==> src/rtl/gru_seq_ctrl.sv <==
// gru_seq_ctrl
// Sequence controller wrapped around a combinational GRU cell. It holds the
// recurrent hidden state and accepts one input sample per time step through a
// valid/ready handshake. It presents X and h to the cell and holds them for
// CELL_LAT cycles, then captures h_out back into the hidden state. Every
// captured step is streamed on h_step. The last step of a sequence is also
// latched into h_final. Data words are opaque here, so FRACT_WIDTH only
// documents the fixed-point format.

module gru_seq_ctrl #(
    parameter int DATA_WIDTH  = 8,
    parameter int FRACT_WIDTH = 5,
    parameter int SEQ_LEN     = 16,
    parameter int CNT_W       = 8,
    parameter int CELL_LAT    = 1
) (
    input  logic                  clk,
    input  logic                  rst,
    input  logic                  start,
    input  logic                  abort,
    input  logic [DATA_WIDTH-1:0] h_init,
    input  logic [DATA_WIDTH-1:0] x_data,
    input  logic                  x_valid,
    output logic                  x_ready,
    output logic [DATA_WIDTH-1:0] cell_x,
    output logic [DATA_WIDTH-1:0] cell_h,
    input  logic [DATA_WIDTH-1:0] cell_h_out,
    output logic [DATA_WIDTH-1:0] h_step,
    output logic                  h_step_valid,
    output logic [CNT_W-1:0]      step_idx,
    output logic [DATA_WIDTH-1:0] h_final,
    output logic                  done,
    output logic                  busy
);

    // The settle counter only has to reach CELL_LAT-1.
    localparam int SW = (CELL_LAT > 1) ? $clog2(CELL_LAT) : 1;
    localparam logic [SW-1:0]    SETTLE_LAST = SW'(CELL_LAT - 1);
    localparam logic [CNT_W-1:0] LAST_STEP   = CNT_W'(SEQ_LEN - 1);

    // The settle count must be at least one cycle, and the step counter must
    // never need to wrap. The fixed-point split must leave at least one
    // integer bit.
    localparam bit PARAMS_OK = (CELL_LAT >= 1) && (SEQ_LEN >= 1) &&
                               (SEQ_LEN <= (2 ** CNT_W) - 1) &&
                               (FRACT_WIDTH < DATA_WIDTH);

    // An illegal parameter set elaborates this empty marker scope. A checker
    // module can bind to that scope to flag the configuration.
    if (!PARAMS_OK) begin : g_illegal_params
    end

    typedef enum logic [1:0] {
        IDLE   = 2'd0,
        WAIT_X = 2'd1,
        SETTLE = 2'd2,
        DONE   = 2'd3
    } state_t;

    state_t                state;
    logic [DATA_WIDTH-1:0] h_reg;
    logic [DATA_WIDTH-1:0] x_reg;
    logic [CNT_W-1:0]      step;
    logic [SW-1:0]         settle;

    // The cell inputs come straight from the held registers, so they stay
    // stable for the whole settle window.
    assign cell_x  = x_reg;
    assign cell_h  = h_reg;
    assign x_ready = (state == WAIT_X);

    // Sequencer FSM: handshake, settle, capture and end-of-sequence
    // reporting, with all outputs registered.
    always_ff @(posedge clk) begin
        if (rst) begin
            state        <= IDLE;
            h_reg        <= '0;
            x_reg        <= '0;
            step         <= '0;
            settle       <= '0;
            h_step       <= '0;
            h_step_valid <= 1'b0;
            step_idx     <= '0;
            h_final      <= '0;
            done         <= 1'b0;
            busy         <= 1'b0;
        end else begin
            // Both status outputs are single-cycle pulses.
            h_step_valid <= 1'b0;
            done         <= 1'b0;
            if (abort) begin
                // Abort drops all progress. h_final keeps the last full
                // result. Aborting while already idle changes nothing.
                if (state != IDLE) begin
                    state <= IDLE;
                    step  <= '0;
                    busy  <= 1'b0;
                end
            end else begin
                case (state)
                    IDLE: begin
                        if (start) begin
                            h_reg <= h_init;
                            step  <= '0;
                            busy  <= 1'b1;
                            state <= WAIT_X;
                        end
                    end
                    WAIT_X: begin
                        if (x_valid) begin
                            x_reg  <= x_data;
                            settle <= '0;
                            state  <= SETTLE;
                        end
                    end
                    SETTLE: begin
                        settle <= settle + SW'(1);
                        if (settle == SETTLE_LAST) begin
                            h_reg        <= cell_h_out;
                            h_step       <= cell_h_out;
                            step_idx     <= step;
                            h_step_valid <= 1'b1;
                            if (step == LAST_STEP) begin
                                h_final <= cell_h_out;
                                state   <= DONE;
                            end else begin
                                step  <= step + CNT_W'(1);
                                state <= WAIT_X;
                            end
                        end
                    end
                    DONE: begin
                        // done follows the final h_step_valid by one cycle.
                        // busy falls at the same moment.
                        done  <= 1'b1;
                        busy  <= 1'b0;
                        state <= IDLE;
                    end
                    default: begin
                        busy  <= 1'b0;
                        state <= IDLE;
                    end
                endcase
            end
        end
    end

endmodule

==> config.mk <==
export PLATFORM = asap7
export DESIGN_NAME = gru_seq_ctrl
export DESIGN_NICKNAME = d
export VERILOG_FILES = /design/src/rtl/gru_seq_ctrl.sv
export SDC_FILE = /design/constraint.sdc
export NUM_CORES = 1
export LEC_CHECK = 0
export BUFFER_PORTS_ARGS = -buffer_cell BUFx2_ASAP7_75t_R
export CAP_MARGIN = 5
export CELL_PAD_IN_SITES_DETAIL_PLACEMENT = 1
export CELL_PAD_IN_SITES_GLOBAL_PLACEMENT = 2
export CORE_UTILIZATION = 37
export CORNER = BC
export DETAILED_ROUTE_END_ITERATION = 10
export PLACE_DENSITY = 0.85
export SETUP_SLACK_MARGIN = 20.0
export SLEW_MARGIN = 0
export SYNTH_ARGS = -nofsm -noshare
export SYNTH_HDL_FRONTEND = slang
export SYNTH_SLANG_ARGS = --single-unit
==> constraint.sdc <==
# times in ps, capacitances in fF
create_clock -name clk -period 260 [get_ports clk]
set_input_delay 13 -clock clk [delete_from_list [all_inputs] [get_ports clk]]
set_output_delay 13 -clock clk [all_outputs]
set_load 5 [all_outputs]
==> results of run 1 <==
state kept, by name, indices dropped and copies added, names as in the netlist:
register / count
busy: 1
cell_h: 8
cell_x: 8
done: 1
h_final: 8
h_step: 8
h_step_valid: 1
settle: 1
state: 2
step: 8
step_idx: 8
how the worst max path moves through the flow:
stage | slack (ps) | end | start | depth (start not counted)
floorplan | 87 | step[6]$_SDFFE_PP0P_ | step[5]$_SDFFE_PP0P_ | 6
global placement | 58 | settle$_SDFFE_PP0P_ | state[1]$_SDFFE_PP0P_ | 4
detailed placement | 54 | settle$_SDFFE_PP0P_ | state[1]$_SDFFE_PP0P_ | 4
CTS | 52 | cell_h[7]$_SDFFE_PP0P_ | state[0]$_SDFFE_PP0P_ | 5
global route | 40 | cell_h[3]$_SDFFE_PP0P_ | state[0]$_SDFFE_PP0P_ | 5
finish | 50 | cell_h[3]$_SDFFE_PP0P_ | state[0]$_SDFFE_PP0P_ | 5
report_power, final:
group	total [W]	internal [W]	switching [W]
clock	0.000201	0.0000862	0.000114
combinational	0.000161	0.0000766	0.0000845
sequential	0.000342	0.000332	0.00000970
per-stage QoR:
step / total power [W] / hold slack [ps]
after CTS: 0.0007035 / 0.3196
final: 0.0007034 / 0.5692
after global placement: 0.0004873 / 35.20
after floorplan: 0.0004605 / 17.74
after global routing: 0.0007230 / 0.01076
after detailed placement: 0.0004883 / 35.35
synthesized netlist by cell type, drive strengths merged:
library cell  count  share of area
INV              61          0.067
DFFHQN           54           0.39
OA211            34          0.098
NAND2            29          0.063
BUF              27          0.068
AND3             14          0.030
OA21             14          0.035
AO21             11          0.024
AND4             10          0.025
AOI21             9          0.026
AOI211            8          0.035
OR4               8          0.020
AO32              6          0.017
NOR2              6          0.014
OR3               6          0.015
OA31              5          0.027
AND2              4          0.010
AND5              2         0.0058
AOI221            2          0.010
OR5               2         0.0058
NAND3             1         0.0040
NOR3              1         0.0040
OA22              1         0.0036
OR2               1         0.0022
kinds of logic after synthesis:
logic type | count (synthesis) | share of synthesized area
AND/OR/NAND/NOR | 84 | 0.1995
flip-flops | 54 | 0.3896
buffers and inverters | 88 | 0.1349
AO/OA/AOI/OAI | 90 | 0.2760
layout make-up:
| cell class | instances | area [µm²] |
|---|---|---|
| Fill cell | 766 | 55.30 |
| Multi-Input combinational cell | 174 | 19.22 |
| Sequential cell | 54 | 15.75 |
| Timing Repair Buffer | 143 | 10.51 |
| Inverter | 61 | 2.712 |
| Tap cell | 76 | 2.216 |
| Clock buffer | 6 | 0.8019 |
| Clock inverter | 2 | 0.4228 |
critical path: cells and delay by family (launching register included):
| family | cells | cell delay, ps |
|---|---|---|
| flip-flops | 1 | 67 |
| AND/OR/NAND/NOR | 2 | 67 |
| AO/OA/AOI/OAI | 1 | 15 |
| buffers and inverters | 2 | 52 |
routing by layer:
metal | global-route usage | vias up
M7 | 0 | -
M6 | 0 | 0
M5 | 0.01660 | 0
M4 | 0.01947 | 42
M3 | 0.1592 | 148
M2 | 0.1642 | 1753
M1 | - | 1329
timing repair:
action	CTS	global route
hold buffers	60	5
hold endpoints to repair	36	9
endpoints found under the setup margin	0	0
==> metrics.cfg, run 1 <==
[final_layout]
area_growth_pct = 27.74
stdcell_area_um2 = 51.63
final_nets = 468
mostFrequentLayoutCells = BUFx2 (142), INVx1 (58), DFFHQNx1 (54), OA211x2 (34), NAND2x1 (29)
drive_above_1_share = 0.4932
antennaDiodeCount = 0
fin_cells = 516
final_util = 0.4828
layout.cells.most_common = BUFx2

[place]
place_inst = 443
gp_congestion = 0.5099
preCtsSetupSlack_ps = 54.19
port_buffers = 72
hpwl_um = 675.4
post_dp_cell_area_um2 = 45.66

[clock_tree]
clockBufferDepth = 2
cts_tree = built
cts.sinks = 54
worstSkewPairLatency_ps = 45
clkTransAtPathRegs_ps = 41
cts_inserted_buffers = 5
cts_resized = 0
cts_setup_buffers = 0
h-tree-depth = 2
root_buffer = BUFx2

[setup_path]
cp_cell_sequence = BUFx3, NAND2x1, NOR2x2, AOI211x1, BUFx2
critPathKind = register to register
cp_slowest_cell = DFFHQNx1
crit_required_ps = 298
cp_slowest_stage_delay_ps = 67
cp-end-kind = register
crit_arrival_ps = 248
r2r_start = state[0]$_SDFFE_PP0P_
worst_setup_path_start_kind = register
r2r_slack_ps = 50
r2r-end = cell_h[3]$_SDFFE_PP0P_
r2r_cells = 5
cp_max_fo = 16

[floorplan]
boundaryPins = 73
die_h_um = 12.45
initial_core_util = 0.3780
rows = 38
core-area_um2 = 106.9
die-area_um2 = 155.0
die_w_um = 12.45

[drt]
drc_errors = 0
ant_nets = 0
via_per_inst = 6.341
wl_m2_um = 369
first_pass_iters = 4
finalWirelength_um = 943
via_count = 3272
wl_m4_um = 68
wl_per_cell_um = 1.828
highest_layer = M5
drtIter0Drc = 63
dr_wl_m3_um = 476

[timing]
rsz0062_at_grt = no
fin_skew_ps = 4.333
finalSetupViolations = 0
final_hold_viol_count = 0
setup-tns-final_ps = 0
final-max-slew-violation-count = 0
final.setup.worst_slack_ps = 49.79
finalCriticalPeriod_ps = 210.2
final.period_utilization = 0.8085
slew_headroom = 0.6600
max_freq_mhz = 4757
worst_pin_slew_ps = 108.8

[synth]
syn_area_um2 = 40.42
synth_nets = 345
avgSynthCellArea_um2 = 0.1279
ys_seq_area_frac = 0.3896
ys_types = 32
postSynthCellCount = 316
yosys_warnings = 1
synth_seq_cells = 54

[worst_hold_path]
min_to = h_step[6]$_SDFFE_PP0P_
hold_path_class = input port to register
hold_depth = 3
min_from = cell_h_out[6]

[global_routing]
grt_pass1_wl_mm = 1.513
grt_max_degree = 30
overflow = 0
grt_pass1_vias = 3228
grt.total_usage = 0.07441

[run]
max-cap-violations = 0

[pwr]
total_leakage_power_nw = 31.28
ir_worst_vdd_mv = 4.856
p_per_area_mw_per_mm2 = 13620

[outcome]
status = finished clean

Power figures use the tool's default switching activity.
==> run 2: changes to the inputs <==
--- a/config.mk
+++ b/config.mk
@@ -9,10 +9,10 @@
 export CAP_MARGIN = 5
 export CELL_PAD_IN_SITES_DETAIL_PLACEMENT = 1
 export CELL_PAD_IN_SITES_GLOBAL_PLACEMENT = 2
-export CORE_UTILIZATION = 37
+export CORE_UTILIZATION = 35
 export CORNER = BC
 export DETAILED_ROUTE_END_ITERATION = 10
-export PLACE_DENSITY = 0.85
+export PLACE_DENSITY = 0.81
 export SETUP_SLACK_MARGIN = 20.0
 export SLEW_MARGIN = 0
 export SYNTH_ARGS = -nofsm -noshare
==> constraint.sdc (replaced) <==
# times in ps, capacitances in fF
create_clock -name clk -period 205 [get_ports clk]
set_input_delay 10.25 -clock clk [delete_from_list [all_inputs] [get_ports clk]]
set_output_delay 10.25 -clock clk [all_outputs]
set_load 5 [all_outputs]
==> metrics.cfg, run 2 (synthesis results as in run 1) <==
[outcome]
status = finished clean

[floorplan]
boundaryPins = 73
die_w_um = 12.75
initial_core_util = 0.3590
die-area_um2 = 162.4
core-area_um2 = 112.6
rows = 39
die_h_um = 12.75

[global_routing]
grt.total_usage = 0.07260
grt_pass1_wl_mm = 1.543
grt_pass1_vias = 3275
grt_max_degree = 30
overflow = 0

[clock_tree]
root_buffer = BUFx4
cts.sinks = 54
clkTransAtPathRegs_ps = 24
worstSkewPairLatency_ps = 46
cts_inserted_buffers = 5
cts_tree = built
clockBufferDepth = 2
h-tree-depth = 2

[setup_path]
cp_slowest_stage_delay_ps = 52
crit_top_cell = OA31x2
cp_cell_sequence = BUFx3, NOR2x1, AND4x1, OA31x2, OA31x2
cp-end-kind = register
cp_slowest_cell = DFFHQNx2
crit_buf_inv = 1
r2r_slack_ps = 24
critPathKind = register to register
critPathTopFamily = compound AO/OA/AOI/OAI gates
cp_max_fo = 8
cp-startpoint = state[1]$_SDFFE_PP0P_
crit_required_ps = 243
r2r_start = state[1]$_SDFFE_PP0P_
crit_arrival_ps = 220
worst_setup_path_start_kind = register

[drt]
wl_per_cell_um = 1.797
via_per_inst = 6.209
ant_nets = 0
drtIter0Drc = 60
drc_errors = 0
via_count = 3272
first_pass_iters = 2
finalWirelength_um = 947

[final_layout]
final_util = 0.4650
area_growth_pct = 29.54
mostFrequentLayoutCells = BUFx2 (132), INVx1 (58), DFFHQNx1 (52), OA211x2 (34), NAND2x1 (28)
antennaDiodeCount = 0
final_nets = 477
drive_above_1_share = 0.5100
layout.cells.most_common = BUFx2

[worst_hold_path]
min_from = abort
hold_path_class = input port to register

[place]
hpwl_um = 695.4
gp_congestion = 0.4936
port_buffers = 72

[timing]
worst_pin_slew_ps = 65.95
final.period_utilization = 0.8839
slew_headroom = 0.7939
fin_skew_ps = 3.127
setup-tns-final_ps = 0
finalCriticalPeriod_ps = 181.2
final-max-slew-violation-count = 0
rsz0062_at_grt = yes
max_freq_mhz = 5519
finalSetupViolations = 0
final_hold_viol_count = 0

[pwr]
p_per_area_mw_per_mm2 = 16500
total_leakage_power_nw = 32.83
ir_worst_vdd_mv = 5.135

[run]
max-cap-violations = 0

run 2: cell types whose count changed in the layout (fill, tap and decap cells not counted), sizes merged:
cell | before | now
CKINVDC | 1 | 0
BUF | 149 | 157
INV | 62 | 64
run 2: cell type report:
type | instances | area [µm²]
Clock buffer | 5 | 0.5103
Sequential cell | 54 | 15.78
Timing Repair Buffer | 152 | 11.46
Tap cell | 78 | 2.274
Clock inverter | 3 | 0.3499
Multi-Input combinational cell | 174 | 19.27
Inverter | 61 | 2.712
Fill cell | 809 | 60.23
run 2: repair_timing:
item | CTS | global route
hold buffers | 60 | 0
setup endpoints to repair | 0 | 18
setup buffers | 0 | 1
resized for setup | 0 | 4
endpoints found under the hold margin | 36 | 0
run 2: worst register-to-register path, stage by stage (launching register included):
cell and delay (ps):
DFFHQNx2 52, BUFx3 18, NOR2x1 9, AND4x1 42, OA31x2 32, OA31x2 21
run 2: worst paths after layout:
check	endpoint	cells after the start
setup reg to reg	step[6]$_SDFFE_PP0P_	5
hold reg to reg	step_idx[0]$_SDFFE_PP0P_	1
setup / recovery	step[6]$_SDFFE_PP0P_	5
hold / removal	done$_SDFF_PP0_	4
run 2: power by group:
part           total [W]  switching (W)  internal [W]  leakage [nW]
Clock           0.000225       0.000151     0.0000743         0.674
Sequential      0.000432      0.0000116      0.000420          8.95
Combinational   0.000207       0.000108     0.0000995          23.2
run 2: per-stage QoR:
stage,hold slack (ps),instances,area (µm²),worst slack [ps],power (W)
2_1_floorplan,14.99,316,40.42,32.30,0.0005841
3_3_place_gp,32.58,458,46.92,24.41,0.0006247
3_5_place_dp,32.36,458,46.92,20.81,0.0006256
4_1_cts,1.682,526,52.15,21.70,0.0008690
5_1_grt,3.035,527,52.36,19.87,0.0008923
6_report,1.791,527,52.36,23.80,0.0008638
run 2: routing by layer:
metal	up-vias	GRT usage	routed length (µm)
M5	0	0.02232	36
M1	1347	-	-
M2	1766	0.1602	386
M3	115	0.1536	475
M6	0	0	0
M4	44	0.01652	49
M7	-	0	0
==> run 3: changes to the inputs <==
--- a/config.mk
+++ b/config.mk
@@ -9,10 +9,10 @@
 export CAP_MARGIN = 5
 export CELL_PAD_IN_SITES_DETAIL_PLACEMENT = 1
 export CELL_PAD_IN_SITES_GLOBAL_PLACEMENT = 2
-export CORE_UTILIZATION = 35
+export CORE_UTILIZATION = 30
 export CORNER = BC
 export DETAILED_ROUTE_END_ITERATION = 10
-export PLACE_DENSITY = 0.81
+export PLACE_DENSITY = 0.71
 export SETUP_SLACK_MARGIN = 20.0
 export SLEW_MARGIN = 0
 export SYNTH_ARGS = -nofsm -noshare
==> metrics.cfg, run 3 (synthesis results as in run 1) <==
[setup_path]
critPathKind = register to register
cp-end-kind = register
cp_slowest_stage_delay_ps = 55
cp-startpoint = state[1]$_SDFFE_PP0P_
r2r_slack_ps = 21
cp_slowest_cell = DFFHQNx2
cp_max_fo = 10
r2r_start = state[1]$_SDFFE_PP0P_
worst_setup_path_start_kind = register
cp_cell_sequence = INVx2, AND4x1, BUFx3, AO21x1, OA211x2
crit_buf_inv = 2
critPathTopFamily = flip-flops
crit_required_ps = 242
crit_arrival_ps = 221

[final_layout]
stdcell_area_um2 = 52.91
final_nets = 481
layout.cells.most_common = BUFx2
antennaDiodeCount = 0
multi_input_area_um2 = 19.29
mostFrequentLayoutCells = BUFx2 (138), INVx1 (58), DFFHQNx1 (51), OA211x2 (34), NAND2x1 (28)
drive_above_1_share = 0.5177
fillers = 862
seqCellArea_um2 = 15.79
area_growth_pct = 30.92

[drt]
first_pass_iters = 4
ant_nets = 0
via_count = 3285
drtIter0Drc = 62
via_per_inst = 6.129
finalWirelength_um = 992
drc_errors = 0
wl_per_cell_um = 1.851

[clock_tree]
clkTransAtPathRegs_ps = 23
cts.sinks = 54
h-tree-depth = 2
cts_inserted_buffers = 5
clockBufferDepth = 2
worstSkewPairLatency_ps = 46
root_buffer = BUFx4
cts_tree = built

[timing]
finalCriticalPeriod_ps = 184.0
worst_pin_slew_ps = 91.44
setup-tns-final_ps = 0
rsz0062_at_grt = yes
final.setup.worst_slack_ps = 21.03
final.period_utilization = 0.8974
final-max-slew-violation-count = 0
fin_skew_ps = 4.091
slew_headroom = 0.7143
final_hold_viol_count = 0
finalSetupViolations = 0
max_freq_mhz = 5436

[global_routing]
grt_pass1_vias = 3357
grt_pass1_wl_mm = 1.570
grt.total_usage = 0.06654
grt_max_degree = 30
overflow = 0

[pwr]
internal_power_w = 0.0006205
p_per_area_mw_per_mm2 = 16570
p_sw_frac = 0.2923
ir_worst_vdd_mv = 3.856
seqPwrFrac = 0.492
power_switching_w = 0.0002562
clkPwrFrac = 0.265
comb_power_share = 0.243
total_leakage_power_nw = 33.06

[floorplan]
die_w_um = 13.61
initial_core_util = 0.3084
boundaryPins = 73
rows = 42
die_h_um = 13.61
core-area_um2 = 131.0
die-area_um2 = 185.1

[place]
gp_congestion = 0.5410
preCtsSetupSlack_ps = 17.29
port_buffers = 72
post_dp_cell_area_um2 = 46.92
hpwl_um = 721.6

[outcome]
status = finished clean

[worst_hold_path]
hold_path_class = input port to register
min_from = abort

[run]
max-cap-violations = 0

run 3: path summary, 6_finish.rpt:
kind | end | cells past startpoint
worst min-delay path | done$_SDFF_PP0_ | 4
worst max register to register | h_final[5]$_SDFFE_PP0P_ | 5
worst min register to register | step_idx[0]$_SDFFE_PP0P_ | 1
worst max-delay path | h_final[5]$_SDFFE_PP0P_ | 5
run 3: worst register-to-register path: cells and delay by family (launching register included):
kind	cells	stage delay [ps]
compound gates	2	35
simple gates	1	47
flops	1	55
buf+inv	2	40
run 3: what timing repair did:
| action | CTS | global route |
|---|---|---|
| hold endpoints to repair | 36 | 1 |
| hold buffers | 65 | 1 |
| setup buffers | 0 | 1 |
| gates resized for setup | 1 | 6 |
| setup endpoints to repair | 5 | 24 |
run 3: final cells by class:
class                           instances  share of cell area
Sequential cell                        54              0.2984
Timing Repair Buffer                  156              0.2232
Clock buffer                            6             0.01405
Tap cell                               84             0.04629
Multi-Input combinational cell        174              0.3646
Clock inverter                          1            0.002204
Inverter                               61             0.05125
run 3: per-stage QoR:
stage / util / total power (W) / std cells / hold WS, ps
2_1_floorplan: - / 0.0005841 / 316 / 14.99
3_3_place_gp: 0.3580 / 0.0006246 / 462 / 32.38
3_5_place_dp: 0.3580 / 0.0006254 / 462 / 32.51
4_1_cts: 0.4009 / 0.0008787 / 534 / 0.03500
5_1_grt: 0.4038 / 0.0009023 / 536 / 3.358
6_report: 0.4038 / 0.0008768 / 536 / 2.734
run 3: metal layers:
layer	track usage	vias up	routed length, µm
M7	0	-	0
M3	0.1403	126	500
M5	0.01883	2	33
M2	0.1447	1758	396
M4	0.01802	43	61
M6	0	2	0
M1	-	1354	-
run 3: power by group through the flow:
stage | Clock [W] | Sequential [W] | Combinational [W]
global placement | 0 | 0.000447 | 0.000177
detailed placement | 0 | 0.000448 | 0.000178
finish | 0.000232 | 0.000431 | 0.000213
CTS | 0.000236 | 0.000432 | 0.000211
global route | 0.000245 | 0.000433 | 0.000224
floorplan | 0 | 0.000445 | 0.000139
